$ cat src/rtl/fnd_pkg.sv
`timescale 1ns/1ps
`default_nettype none
// +--------------------------------------------------------------------------+
// | Package     : fnd_pkg                                                    |
// | Description : Shared definitions for the 4-digit FND display bus:        |
// |               segment glyphs (active-low {g,f,e,d,c,b,a}), digit-select  |
// |               codes (active-low one-hot) and value reassembly helpers.   |
// |               Imported by both the display controller and the capture    |
// |               block so the glyph tables cannot diverge.                  |
// | Revision    : 1.0 - initial release                                      |
// +--------------------------------------------------------------------------+
package fnd_pkg;

  localparam int DIGIT_W    = 4;
  localparam int VALUE_W    = 14;
  localparam int NUM_DIGITS = 4;

  // Segment glyphs on font[6:0], active-low.
  localparam logic [6:0] FONT_0 = 7'h40;
  localparam logic [6:0] FONT_1 = 7'h79;
  localparam logic [6:0] FONT_2 = 7'h24;
  localparam logic [6:0] FONT_3 = 7'h30;
  localparam logic [6:0] FONT_4 = 7'h19;
  localparam logic [6:0] FONT_5 = 7'h12;
  localparam logic [6:0] FONT_6 = 7'h02;
  localparam logic [6:0] FONT_7 = 7'h78;
  localparam logic [6:0] FONT_8 = 7'h00;
  localparam logic [6:0] FONT_9 = 7'h10;

  // Digit selects, active-low; DIG0 = ones ... DIG3 = thousands.
  localparam logic [3:0] SEL_DIG0  = 4'b1110;
  localparam logic [3:0] SEL_DIG1  = 4'b1101;
  localparam logic [3:0] SEL_DIG2  = 4'b1011;
  localparam logic [3:0] SEL_DIG3  = 4'b0111;
  localparam logic [3:0] SEL_BLANK = 4'b1111;

  typedef enum logic [1:0] {
    SEL_IS_BLANK = 2'd0,
    SEL_IS_DIGIT = 2'd1,
    SEL_IS_BAD   = 2'd2
  } sel_kind_e;

  function automatic sel_kind_e sel_kind(input logic [3:0] sel);
    case (sel)
      SEL_BLANK:                               return SEL_IS_BLANK;
      SEL_DIG0, SEL_DIG1, SEL_DIG2, SEL_DIG3:  return SEL_IS_DIGIT;
      default:                                 return SEL_IS_BAD;
    endcase
  endfunction

  // Only meaningful when sel_kind() reports SEL_IS_DIGIT.
  function automatic logic [1:0] sel_index(input logic [3:0] sel);
    case (sel)
      SEL_DIG1: return 2'd1;
      SEL_DIG2: return 2'd2;
      SEL_DIG3: return 2'd3;
      default:  return 2'd0;
    endcase
  endfunction

  // Digits are always 0..9 here, so the sum stays within 9999.
  function automatic logic [VALUE_W-1:0] bcd_to_bin(
    input logic [NUM_DIGITS-1:0][DIGIT_W-1:0] d
  );
    return VALUE_W'(d[3]) * VALUE_W'(1000) +
           VALUE_W'(d[2]) * VALUE_W'(100)  +
           VALUE_W'(d[1]) * VALUE_W'(10)   +
           VALUE_W'(d[0]);
  endfunction

endpackage
`default_nettype wire

$ cat src/rtl/fnd_font_decoder.sv
`timescale 1ns/1ps
`default_nettype none
// +--------------------------------------------------------------------------+
// | Module      : fnd_font_decoder                                           |
// | Description : Combinational 7-segment glyph to BCD digit decoder.        |
// | Ports       : i_font  [6:0]  active-low segments {g,f,e,d,c,b,a}         |
// |               o_valid        glyph is one of the ten digit shapes        |
// |               o_digit [3:0]  decoded digit (0 when not valid)            |
// | Revision    : 1.0 - initial release                                      |
// +--------------------------------------------------------------------------+
module fnd_font_decoder
  import fnd_pkg::*;
(
  input  logic [6:0]         i_font,
  output logic               o_valid,
  output logic [DIGIT_W-1:0] o_digit
);

  always_comb begin
    o_valid = 1'b1;
    o_digit = '0;
    case (i_font)
      FONT_0:  o_digit = DIGIT_W'(0);
      FONT_1:  o_digit = DIGIT_W'(1);
      FONT_2:  o_digit = DIGIT_W'(2);
      FONT_3:  o_digit = DIGIT_W'(3);
      FONT_4:  o_digit = DIGIT_W'(4);
      FONT_5:  o_digit = DIGIT_W'(5);
      FONT_6:  o_digit = DIGIT_W'(6);
      FONT_7:  o_digit = DIGIT_W'(7);
      FONT_8:  o_digit = DIGIT_W'(8);
      FONT_9:  o_digit = DIGIT_W'(9);
      default: o_valid = 1'b0;
    endcase
  end

endmodule
`default_nettype wire

$ cat src/rtl/fnd_capture.sv
`timescale 1ns/1ps
`default_nettype none
// +--------------------------------------------------------------------------+
// | Module      : fnd_capture                                                |
// | Description : Passive monitor of the multiplexed 4-digit FND bus.        |
// |               Captures each digit once it has settled, and when all four |
// |               digits have been seen reports the reassembled decimal      |
// |               value, an error flag for the frame, and a stall flag when  |
// |               the bus stops producing captures.                          |
// | Ports       : i_clk               system clock                           |
// |               i_reset             asynchronous reset, active low         |
// |               i_fndSelect [3:0]   digit select, active-low one-hot       |
// |               i_fndFont   [7:0]   segments {dp,g,f,e,d,c,b,a}, active-low|
// |               o_value     [13:0]  last reassembled value                 |
// |               o_valid             one-cycle pulse on value/error update  |
// |               o_error             error status of the reported frame     |
// |               o_stall             no capture for TIMEOUT_CYCLES          |
// | Revision    : 1.0 - initial release                                      |
// +--------------------------------------------------------------------------+
module fnd_capture
  import fnd_pkg::*;
#(
  parameter int SETTLE_CYCLES  = 16,
  parameter int TIMEOUT_CYCLES = 1_000_000
) (
  input  logic               i_clk,
  input  logic               i_reset,
  input  logic [3:0]         i_fndSelect,
  input  logic [7:0]         i_fndFont,
  output logic [VALUE_W-1:0] o_value,
  output logic               o_valid,
  output logic               o_error,
  output logic               o_stall
);

  localparam int c_STAB_W = $clog2(SETTLE_CYCLES + 1);
  localparam int c_IDLE_W = $clog2(TIMEOUT_CYCLES + 1);

  localparam logic [c_STAB_W-1:0] c_STAB_MAX = c_STAB_W'(SETTLE_CYCLES);
  // The counter sits at SETTLE-2 in the cycle where it is about to reach
  // SETTLE-1, i.e. the inputs have been steady for SETTLE cycles.
  localparam logic [c_STAB_W-1:0] c_STAB_HIT = c_STAB_W'(SETTLE_CYCLES - 2);
  localparam logic [c_IDLE_W-1:0] c_IDLE_MAX = c_IDLE_W'(TIMEOUT_CYCLES);

  // Input stage and one-cycle-delayed copy for change detection.
  logic [3:0]          r_sel;
  logic [7:0]          r_font;
  logic [3:0]          r_prev_sel;
  logic [7:0]          r_prev_font;
  logic [c_STAB_W-1:0] r_stab;
  logic [c_IDLE_W-1:0] r_idle;

  // Frame assembly state.
  logic [NUM_DIGITS-1:0]              r_seen;
  logic [NUM_DIGITS-1:0][DIGIT_W-1:0] r_digit;
  logic                               r_frame_err;
  logic                               r_pend;
  logic                               r_pend_err;

  // Output registers.
  logic [VALUE_W-1:0] r_value;
  logic               r_valid;
  logic               r_error;
  logic               r_stall;

  logic                               w_same;
  logic                               w_capture;
  logic                               w_active_cap;
  logic                               w_timeout;
  sel_kind_e                          w_kind;
  logic [1:0]                         w_idx;
  logic                               w_glyph_ok;
  logic [DIGIT_W-1:0]                 w_glyph_digit;
  logic [c_STAB_W-1:0]                w_stab_next;
  logic [c_IDLE_W-1:0]                w_idle_next;
  logic [NUM_DIGITS-1:0]              w_seen_next;
  logic [NUM_DIGITS-1:0][DIGIT_W-1:0] w_digit_next;
  logic                               w_err_next;
  logic                               w_done;
  logic                               w_done_err;

  fnd_font_decoder u_font_decoder (
    .i_font  (r_font[6:0]),
    .o_valid (w_glyph_ok),
    .o_digit (w_glyph_digit)
  );

  assign w_same = (r_sel == r_prev_sel) && (r_font == r_prev_font);

  // The counter passes through c_STAB_HIT only once per dwell before it
  // saturates above it, so each dwell yields at most one capture.
  assign w_capture = w_same && (r_stab == c_STAB_HIT);
  assign w_kind    = sel_kind(r_sel);
  assign w_idx     = sel_index(r_sel);

  // Blank captures are ignored entirely and do not restart the idle timer.
  assign w_active_cap = w_capture && (w_kind != SEL_IS_BLANK);

  always_comb begin
    w_stab_next = r_stab;
    if (!w_same) begin
      w_stab_next = '0;
    end else if (r_stab != c_STAB_MAX) begin
      w_stab_next = r_stab + c_STAB_W'(1);
    end
  end

  always_comb begin
    w_idle_next = r_idle;
    if (w_active_cap) begin
      w_idle_next = '0;
    end else if (r_idle != c_IDLE_MAX) begin
      w_idle_next = r_idle + c_IDLE_W'(1);
    end
  end

  assign w_timeout = !w_active_cap && (w_idle_next == c_IDLE_MAX);

  always_comb begin
    w_seen_next  = r_seen;
    w_digit_next = r_digit;
    w_err_next   = r_frame_err;
    w_done       = 1'b0;
    w_done_err   = 1'b0;
    if (w_timeout) begin
      // A stalled bus abandons whatever partial frame was collected.
      w_seen_next = '0;
      w_err_next  = 1'b0;
    end else if (w_capture) begin
      case (w_kind)
        SEL_IS_DIGIT: begin
          w_digit_next[w_idx] = w_glyph_ok ? w_glyph_digit : '0;
          w_err_next          = r_frame_err | ~w_glyph_ok;
          w_seen_next         = r_seen | (NUM_DIGITS'(1) << w_idx);
          if (w_seen_next == '1) begin
            w_done      = 1'b1;
            w_done_err  = w_err_next;
            w_seen_next = '0;
            w_err_next  = 1'b0;
          end
        end
        SEL_IS_BAD: begin
          w_err_next = 1'b1;
        end
        default: begin
        end
      endcase
    end
  end

  always_ff @(posedge i_clk or negedge i_reset) begin
    if (!i_reset) begin
      r_sel       <= SEL_BLANK;
      r_font      <= 8'hFF;
      r_prev_sel  <= SEL_BLANK;
      r_prev_font <= 8'hFF;
      r_stab      <= '0;
      r_idle      <= '0;
      r_seen      <= '0;
      r_digit     <= '0;
      r_frame_err <= 1'b0;
      r_pend      <= 1'b0;
      r_pend_err  <= 1'b0;
      r_value     <= '0;
      r_valid     <= 1'b0;
      r_error     <= 1'b0;
      r_stall     <= 1'b0;
    end else begin
      r_sel       <= i_fndSelect;
      r_font      <= i_fndFont;
      r_prev_sel  <= r_sel;
      r_prev_font <= r_font;
      r_stab      <= w_stab_next;
      r_idle      <= w_idle_next;
      r_seen      <= w_seen_next;
      r_digit     <= w_digit_next;
      r_frame_err <= w_err_next;
      r_pend      <= w_done;
      r_pend_err  <= w_done_err;
      // Digits cannot change in the cycle after completion (next capture is
      // at least SETTLE cycles away), so the sum is taken one cycle later.
      r_valid     <= r_pend;
      if (r_pend) begin
        r_value <= bcd_to_bin(r_digit);
        r_error <= r_pend_err;
      end
      if (w_active_cap) begin
        r_stall <= 1'b0;
      end else if (w_idle_next == c_IDLE_MAX) begin
        r_stall <= 1'b1;
      end
    end
  end

  assign o_value = r_value;
  assign o_valid = r_valid;
  assign o_error = r_error;
  assign o_stall = r_stall;

endmodule
`default_nettype wire
$ cat config.mk
export PLATFORM = asap7
export DESIGN_NAME = fnd_capture
export DESIGN_NICKNAME = d
export VERILOG_FILES = /design/src/rtl/fnd_pkg.sv /design/src/rtl/fnd_font_decoder.sv /design/src/rtl/fnd_capture.sv
export SDC_FILE = /design/constraint.sdc
export NUM_CORES = 1
export LEC_CHECK = 0
export BUFFER_PORTS_ARGS = -buffer_cell BUFx2_ASAP7_75t_R
export CAP_MARGIN = 5
export CORE_UTILIZATION = 40
export CORNER = WC
export CTS_CLUSTER_SIZE = 16
export DETAILED_ROUTE_END_ITERATION = 8
export GPL_ROUTABILITY_DRIVEN = 0
export SLEW_MARGIN = 0
export SYNTH_ARGS = -nofsm -noshare
export SYNTH_HDL_FRONTEND = slang
export SYNTH_SLANG_ARGS = --single-unit
$ cat constraint.sdc
# times in ps, capacitances in fF
create_clock -name i_clk -period 2560 [get_ports i_clk]
set_clock_uncertainty 5 [all_clocks]
set_input_delay 128 -clock i_clk [delete_from_list [all_inputs] [get_ports i_clk]]
set_output_delay 128 -clock i_clk [all_outputs]
set_load 0.5 [all_outputs]
; ---- After elaboration in Yosys (flattened, before gate mapping)
; Cells that the tools add are included.
[classes]
n_addsub = 5
mul = 3
order_cmp = 2
n_shift = 1
reduce_logical = 17
eq_ne = 24
bitwise = 4
muxes = 30
[op_table]
columns = op, n
row1 = 20-bit 2-to-1 mux, 2
row2 = 4-bit case mux with 9 select lines, 1
row3 = 4-bit 2-to-1 mux, 6
row4 = "7-bit by 5-bit equality test with 1-bit output, second input constant", 3
row5 = "7-bit equality test, second input constant", 3
row6 = "20-bit by 1-bit adder with 20-bit output, second input constant", 1
row7 = "20-bit equality test, second input constant", 1
row8 = "4-bit equality test, second input constant", 5
row9 = "20-bit inequality test, second input constant", 1
row10 = 16-bit bitwise mux, 1
row11 = 14-bit by 11-bit adder with 14-bit output, 1
row12 = 14-bit by 4-bit adder with 14-bit output, 1
row13 = 14-bit by 8-bit adder with 14-bit output, 1
row14 = "7-bit by 6-bit equality test with 1-bit output, second input constant", 2
row15 = 1-bit 2-to-1 mux, 14
row16 = "4-bit by 7-bit multiplier with 11-bit output, second input constant", 1
row17 = 5-bit 2-to-1 mux, 2
row18 = 10-bit OR reduction, 1
row19 = "4-bit by 5-bit multiplier with 9-bit output, second input constant", 1
row20 = 4-bit demux with 2-bit select, 1
row21 = 8-bit equality test, 1
row22 = 2-bit nonzero test, 4
row23 = "7-bit by 2-bit equality test with 1-bit output, second input constant", 1
row24 = 7-bit logical NOT, 1
row25 = other kinds (24), 30
[totals]
in_bits = 14
elab_cells = 104
output_inout_bits = 17
ff_bits = 89

; ---- Depth between registers and ports, before layout
[logic_depth]
ltp_word = 10
mapped_depth = 19
mapped_depth_nobuf = 17

; ---- By module
; A second synthesis with hierarchy kept.
[unflattened]
hier_cells = 590
hier_area_um2 = 83.937
[modules_own_cells]
columns = module, instances, seq_area_each_um2, cells_per_inst, area_per_inst_um2
row1 = fnd_capture, 1, 33.738, 559, 81.094
row2 = fnd_font_decoder, 1, 0.000, 31, 2.843

; ---- Worst setup path before layout
; No wires, ideal clock.
[synth_timing]
kind = register to register
from = reg r_digit[7] in the netlist's numbering
to = reg r_value[12] (netlist: o_value[12])
path_stages_with_launch = 19
required_ps = 2543.8
path_buffers = 2
period_less_slack_ps = 912.9
arrival_time_ps = 896.8
slack_ps = 1647.1
setup_time_ps = 11.2
cell_sequence = DFFASRHQNx1 -> BUFx2 -> XNOR2x2 -> XNOR2x2 -> FAx1 -> XNOR2x2 -> FAx1 -> INVx1 -> FAx1 -> INVx1 -> OA211x2 -> AO221x1 -> INVx1 -> OAI22x1 -> AO32x1 -> AO211x2 -> AO21x1 -> OA211x2 -> BUFx2
[synth_via]
elab_chain_len = 3
[synth_rtl]
columns = element, line_no
row1 = start: declaration, fnd_capture.sv:55  ; logic [NUM_DIGITS-1:0][DIGIT_W-1:0] r_digit;
row2 = start signal: assignment, fnd_capture.sv:176  ; r_digit <= w_digit_next;
row3 = 4-bit by 3-bit multiplier with 7-bit output, fnd_pkg.sv:67  ; VALUE_W'(d[1]) * VALUE_W'(10) +
row4 = 14-bit by 8-bit adder with 14-bit output, fnd_pkg.sv:66  ; VALUE_W'(d[2]) * VALUE_W'(100) +
row5 = 14-bit by 4-bit adder with 14-bit output, fnd_pkg.sv:67
row6 = end signal: assignment, fnd_capture.sv:184  ; r_value <= bcd_to_bin(r_digit);
row7 = end: declaration, fnd_capture.sv:61  ; logic [VALUE_W-1:0] r_value;
; No other way between the ends.
; A chain may end at the register's enable or synchronous reset.

; ---- Worst setup path after layout
[layout_timing]
from = reg r_digit[9] in the netlist's numbering
to = reg r_value[10] (netlist: o_value[10])
[layout_via]
elab_chain_len = 4
[layout_rtl]
columns = element, line_no
row1 = 4-bit by 5-bit multiplier with 9-bit output, fnd_pkg.sv:66
row2 = 14-bit by 11-bit adder with 14-bit output, fnd_pkg.sv:65  ; return VALUE_W'(d[3]) * VALUE_W'(1000) +
row3 = 14-bit by 8-bit adder with 14-bit output, fnd_pkg.sv:66
row4 = 14-bit by 4-bit adder with 14-bit output, fnd_pkg.sv:67
; No other way between the ends.

==> impl_metrics.tcl <==
set metrics [dict create \
    insertion_delay_ps 98 \
    worst_pin_slew_ps 251 \
    core_sq_um 193 \
    period_needed_ps 972 \
    core.rowCount 51 \
    wl_per_cell_microns 1.69 \
    dp_slack_ps 1593 \
    drt-initial-drc-count 146 \
    clockRootBuffer "BUFx4" \
    num_antenna_cells 0 \
    worstHoldEndpoint "r_font[0]" \
    synth_fa_ha_area_frac 0.0359 \
    yosysWarnings 1 \
    ys.flop_type "DFFASRHQNx1" \
    pin_count 31 \
    vias 4968 \
    r2r_slack_ps 1588 \
    dieArea_sq_um 257 \
    cp.arrival_ps 1035 \
    grt_max_degree 56 \
    dp.final_hpwl_microns 983 \
    layout_setup_ws_ps 1588 \
    synth_comb_area_leader "simple AND/OR/NAND/NOR gates" \
    cp-start-kind "flop" \
    yosysSeqAreaShare 0.428 \
    tns_ps 0 \
    dieWidth_microns 16.0 \
    cts.sinks 89 \
    vias_per_cell 6.50 \
    layout-drive-gt1-share 0.298 \
    slew_viol_final 0 \
    hold_class "primary input to flop" \
    final_nets 681 \
    cts_tree "done" \
    p_total_w 0.0000457 \
    drt_wl_total_microns 1290 \
    h-tree-depth 3 \
    utilization 0.461 \
    grt_remaining_overflow 0 \
    fillCellCount 990 \
    timing.rr.end "o_value[10]" \
    holdPathStages 1 \
    r2r_start "r_digit[9]" \
    syn_inst 543 \
    hold_viol_final 0 \
    synthXorXnorAreaFrac 0.110 \
    yosysUniqueCellTypes 38 \
    period_share 0.380 \
    synth_compound_area_frac 0.155 \
    postCtsSetupRepairBufs 0 \
    timing.hold.ws_ps 18.0 \
    leakage_nw 1030 \
    async_flop_share 1.00 \
    final-setup-viol-count 0 \
    grt_pass1_vias 4612 \
    fmax_mhz 1030 \
    cts_resized 0 \
    grt_setup_unrepaired "no" \
    max_cap_viol_count 0 \
    crit_type "flop to flop" \
    ant_nets 0 \
    grt_pass1_wl_microns 2130 \
    clk_path_buf_depth 2 \
    maxSlewHeadroom 0.215 \
    syn_area_per_cell_sq_um 0.145 \
    min_from "i_fndFont[0]" \
    worst_ep_required_time_ps 2623 \
    ys_ff_latch 89 \
    synth_simple_gate_area_frac 0.212 \
    portBuffers 30 \
    status "completed" \
    area_growth_pct 12.7 \
    die_h_microns 16.0 \
    grt_usage 0.0619 \
    synth.cell_area_sq_um 78.8 \
    layout_common_cells "DFFASRHQNx1, TIEHIx1, INVx1" \
    remaining_drc_errors 0 \
    crit_fanout 8 \
    r2r_cells 15 \
    floorplan.initialDensity 0.409 \
    dr.pass1.iters 4 \
    powerDensity_nw_per_um2 515 \
    max-vdd-ir-drop_mv 0.193 \
    cts_hold_buf 0 \
    cts_inserted_buffers 9 \
    cp-end-kind "flop" \
    path_clk_slew_ps 46 \
]
registers in the layout, summed over array words and instances (netlist names):
register     count
r_sel            4
o_error          1
r_prev_sel       4
r_stab           5
o_valid          1
r_pend           1
o_value         14
r_seen           4
r_idle          20
r_digit         16
r_frame_err      1
o_stall          1
r_pend_err       1
r_prev_font      8
r_font           8
critical path, cell delays in order (launching register included):
cell	delay, ps
DFFASRHQNx1	149
FAx1	129
FAx1	118
NOR2x1	48
FAx1	57
INVx1	34
FAx1	36
INVx1	34
OA211x2	66
AO221x1	57
INVx1	28
OAI22x1	20
AO32x1	54
OR2x2	39
XNOR2x2	43
AO21x1	26
Yosys cell counts (10+ instances only):
cell type     n  area, sq um
AO21x1       35         3.06
AND4x1       18         1.84
AND3x1       28         2.45
BUFx2        17         1.24
OAI21x1      14         1.63
XNOR2x2      40         6.42
AND2x2       27         2.36
FAx1         10         2.04
DFFASRHQNx1  89         33.7
INVx1        73         3.19
NOR2x1       30         2.62
XOR2x2       14         2.25
OA21x2       30         3.06
OR3x1        17         1.49
NAND2x1      32         2.80
OR2x2        14         1.22
final cells by class:
| type | instances | area (sq um) | area share |
|---|---|---|---|
| inverter | 73 | 3.19 | 0.0359 |
| multi-input combinational | 361 | 40.4 | 0.455 |
| tap | 102 | 2.97 | 0.0335 |
| sequential | 89 | 33.7 | 0.380 |
| clock buffer | 11 | 1.33 | 0.0149 |
| clock inverter | 5 | 0.744 | 0.00837 |
| tie | 89 | 3.89 | 0.0438 |
| timing repair buffer | 34 | 2.52 | 0.0284 |
cell families (layout without fill, tap and decap cells):
kind of cell             after synthesis  after routing
AND/OR/NAND/NOR                      181            181
AO/OA/AOI/OAI                        110            110
buffers and inverters                 92            123
flip-flops                            89             89
XOR/XNOR                              54             54
adder cells (fa/ha/maj)               16             16
other                                  1             89
worst max-delay path by stage:
stage,from,to,slack (ps)
after floorplan,r_digit[7],o_value[12],1647
after global placement,r_digit[9],o_value[10],1623
after detailed placement,r_digit[9],o_value[10],1593
after CTS,r_digit[9],o_value[10],1586
after global routing,r_digit[9],o_value[10],1535
final,r_digit[9],o_value[10],1588
metal layers:
layer	GRT usage	wire, microns	part of all wire
M2	0.142	531	0.41
M3	0.126	668	0.52
M4	0.0145	67	0.052
M5	0.0191	26	0.020
M6	0	0	0
M7	0	0	0
report_power, final:
part	internal, W	switching (W)
Clock	0.00000863	0.0000122
Combinational	0.00000123	0.00000205
Sequential	0.0000202	0.000000470
Total	0.0000300	0.0000147
metrics by stage:
stage                     cell area [sq um]  instances
after detailed placement               86.8        748
after global placement                 86.8        748
after floorplan                        82.7        631
after global routing                   88.8        764
after CTS                              88.8        764
final                                  88.8        764
Note: power is estimated with default switching activity, not from simulation.
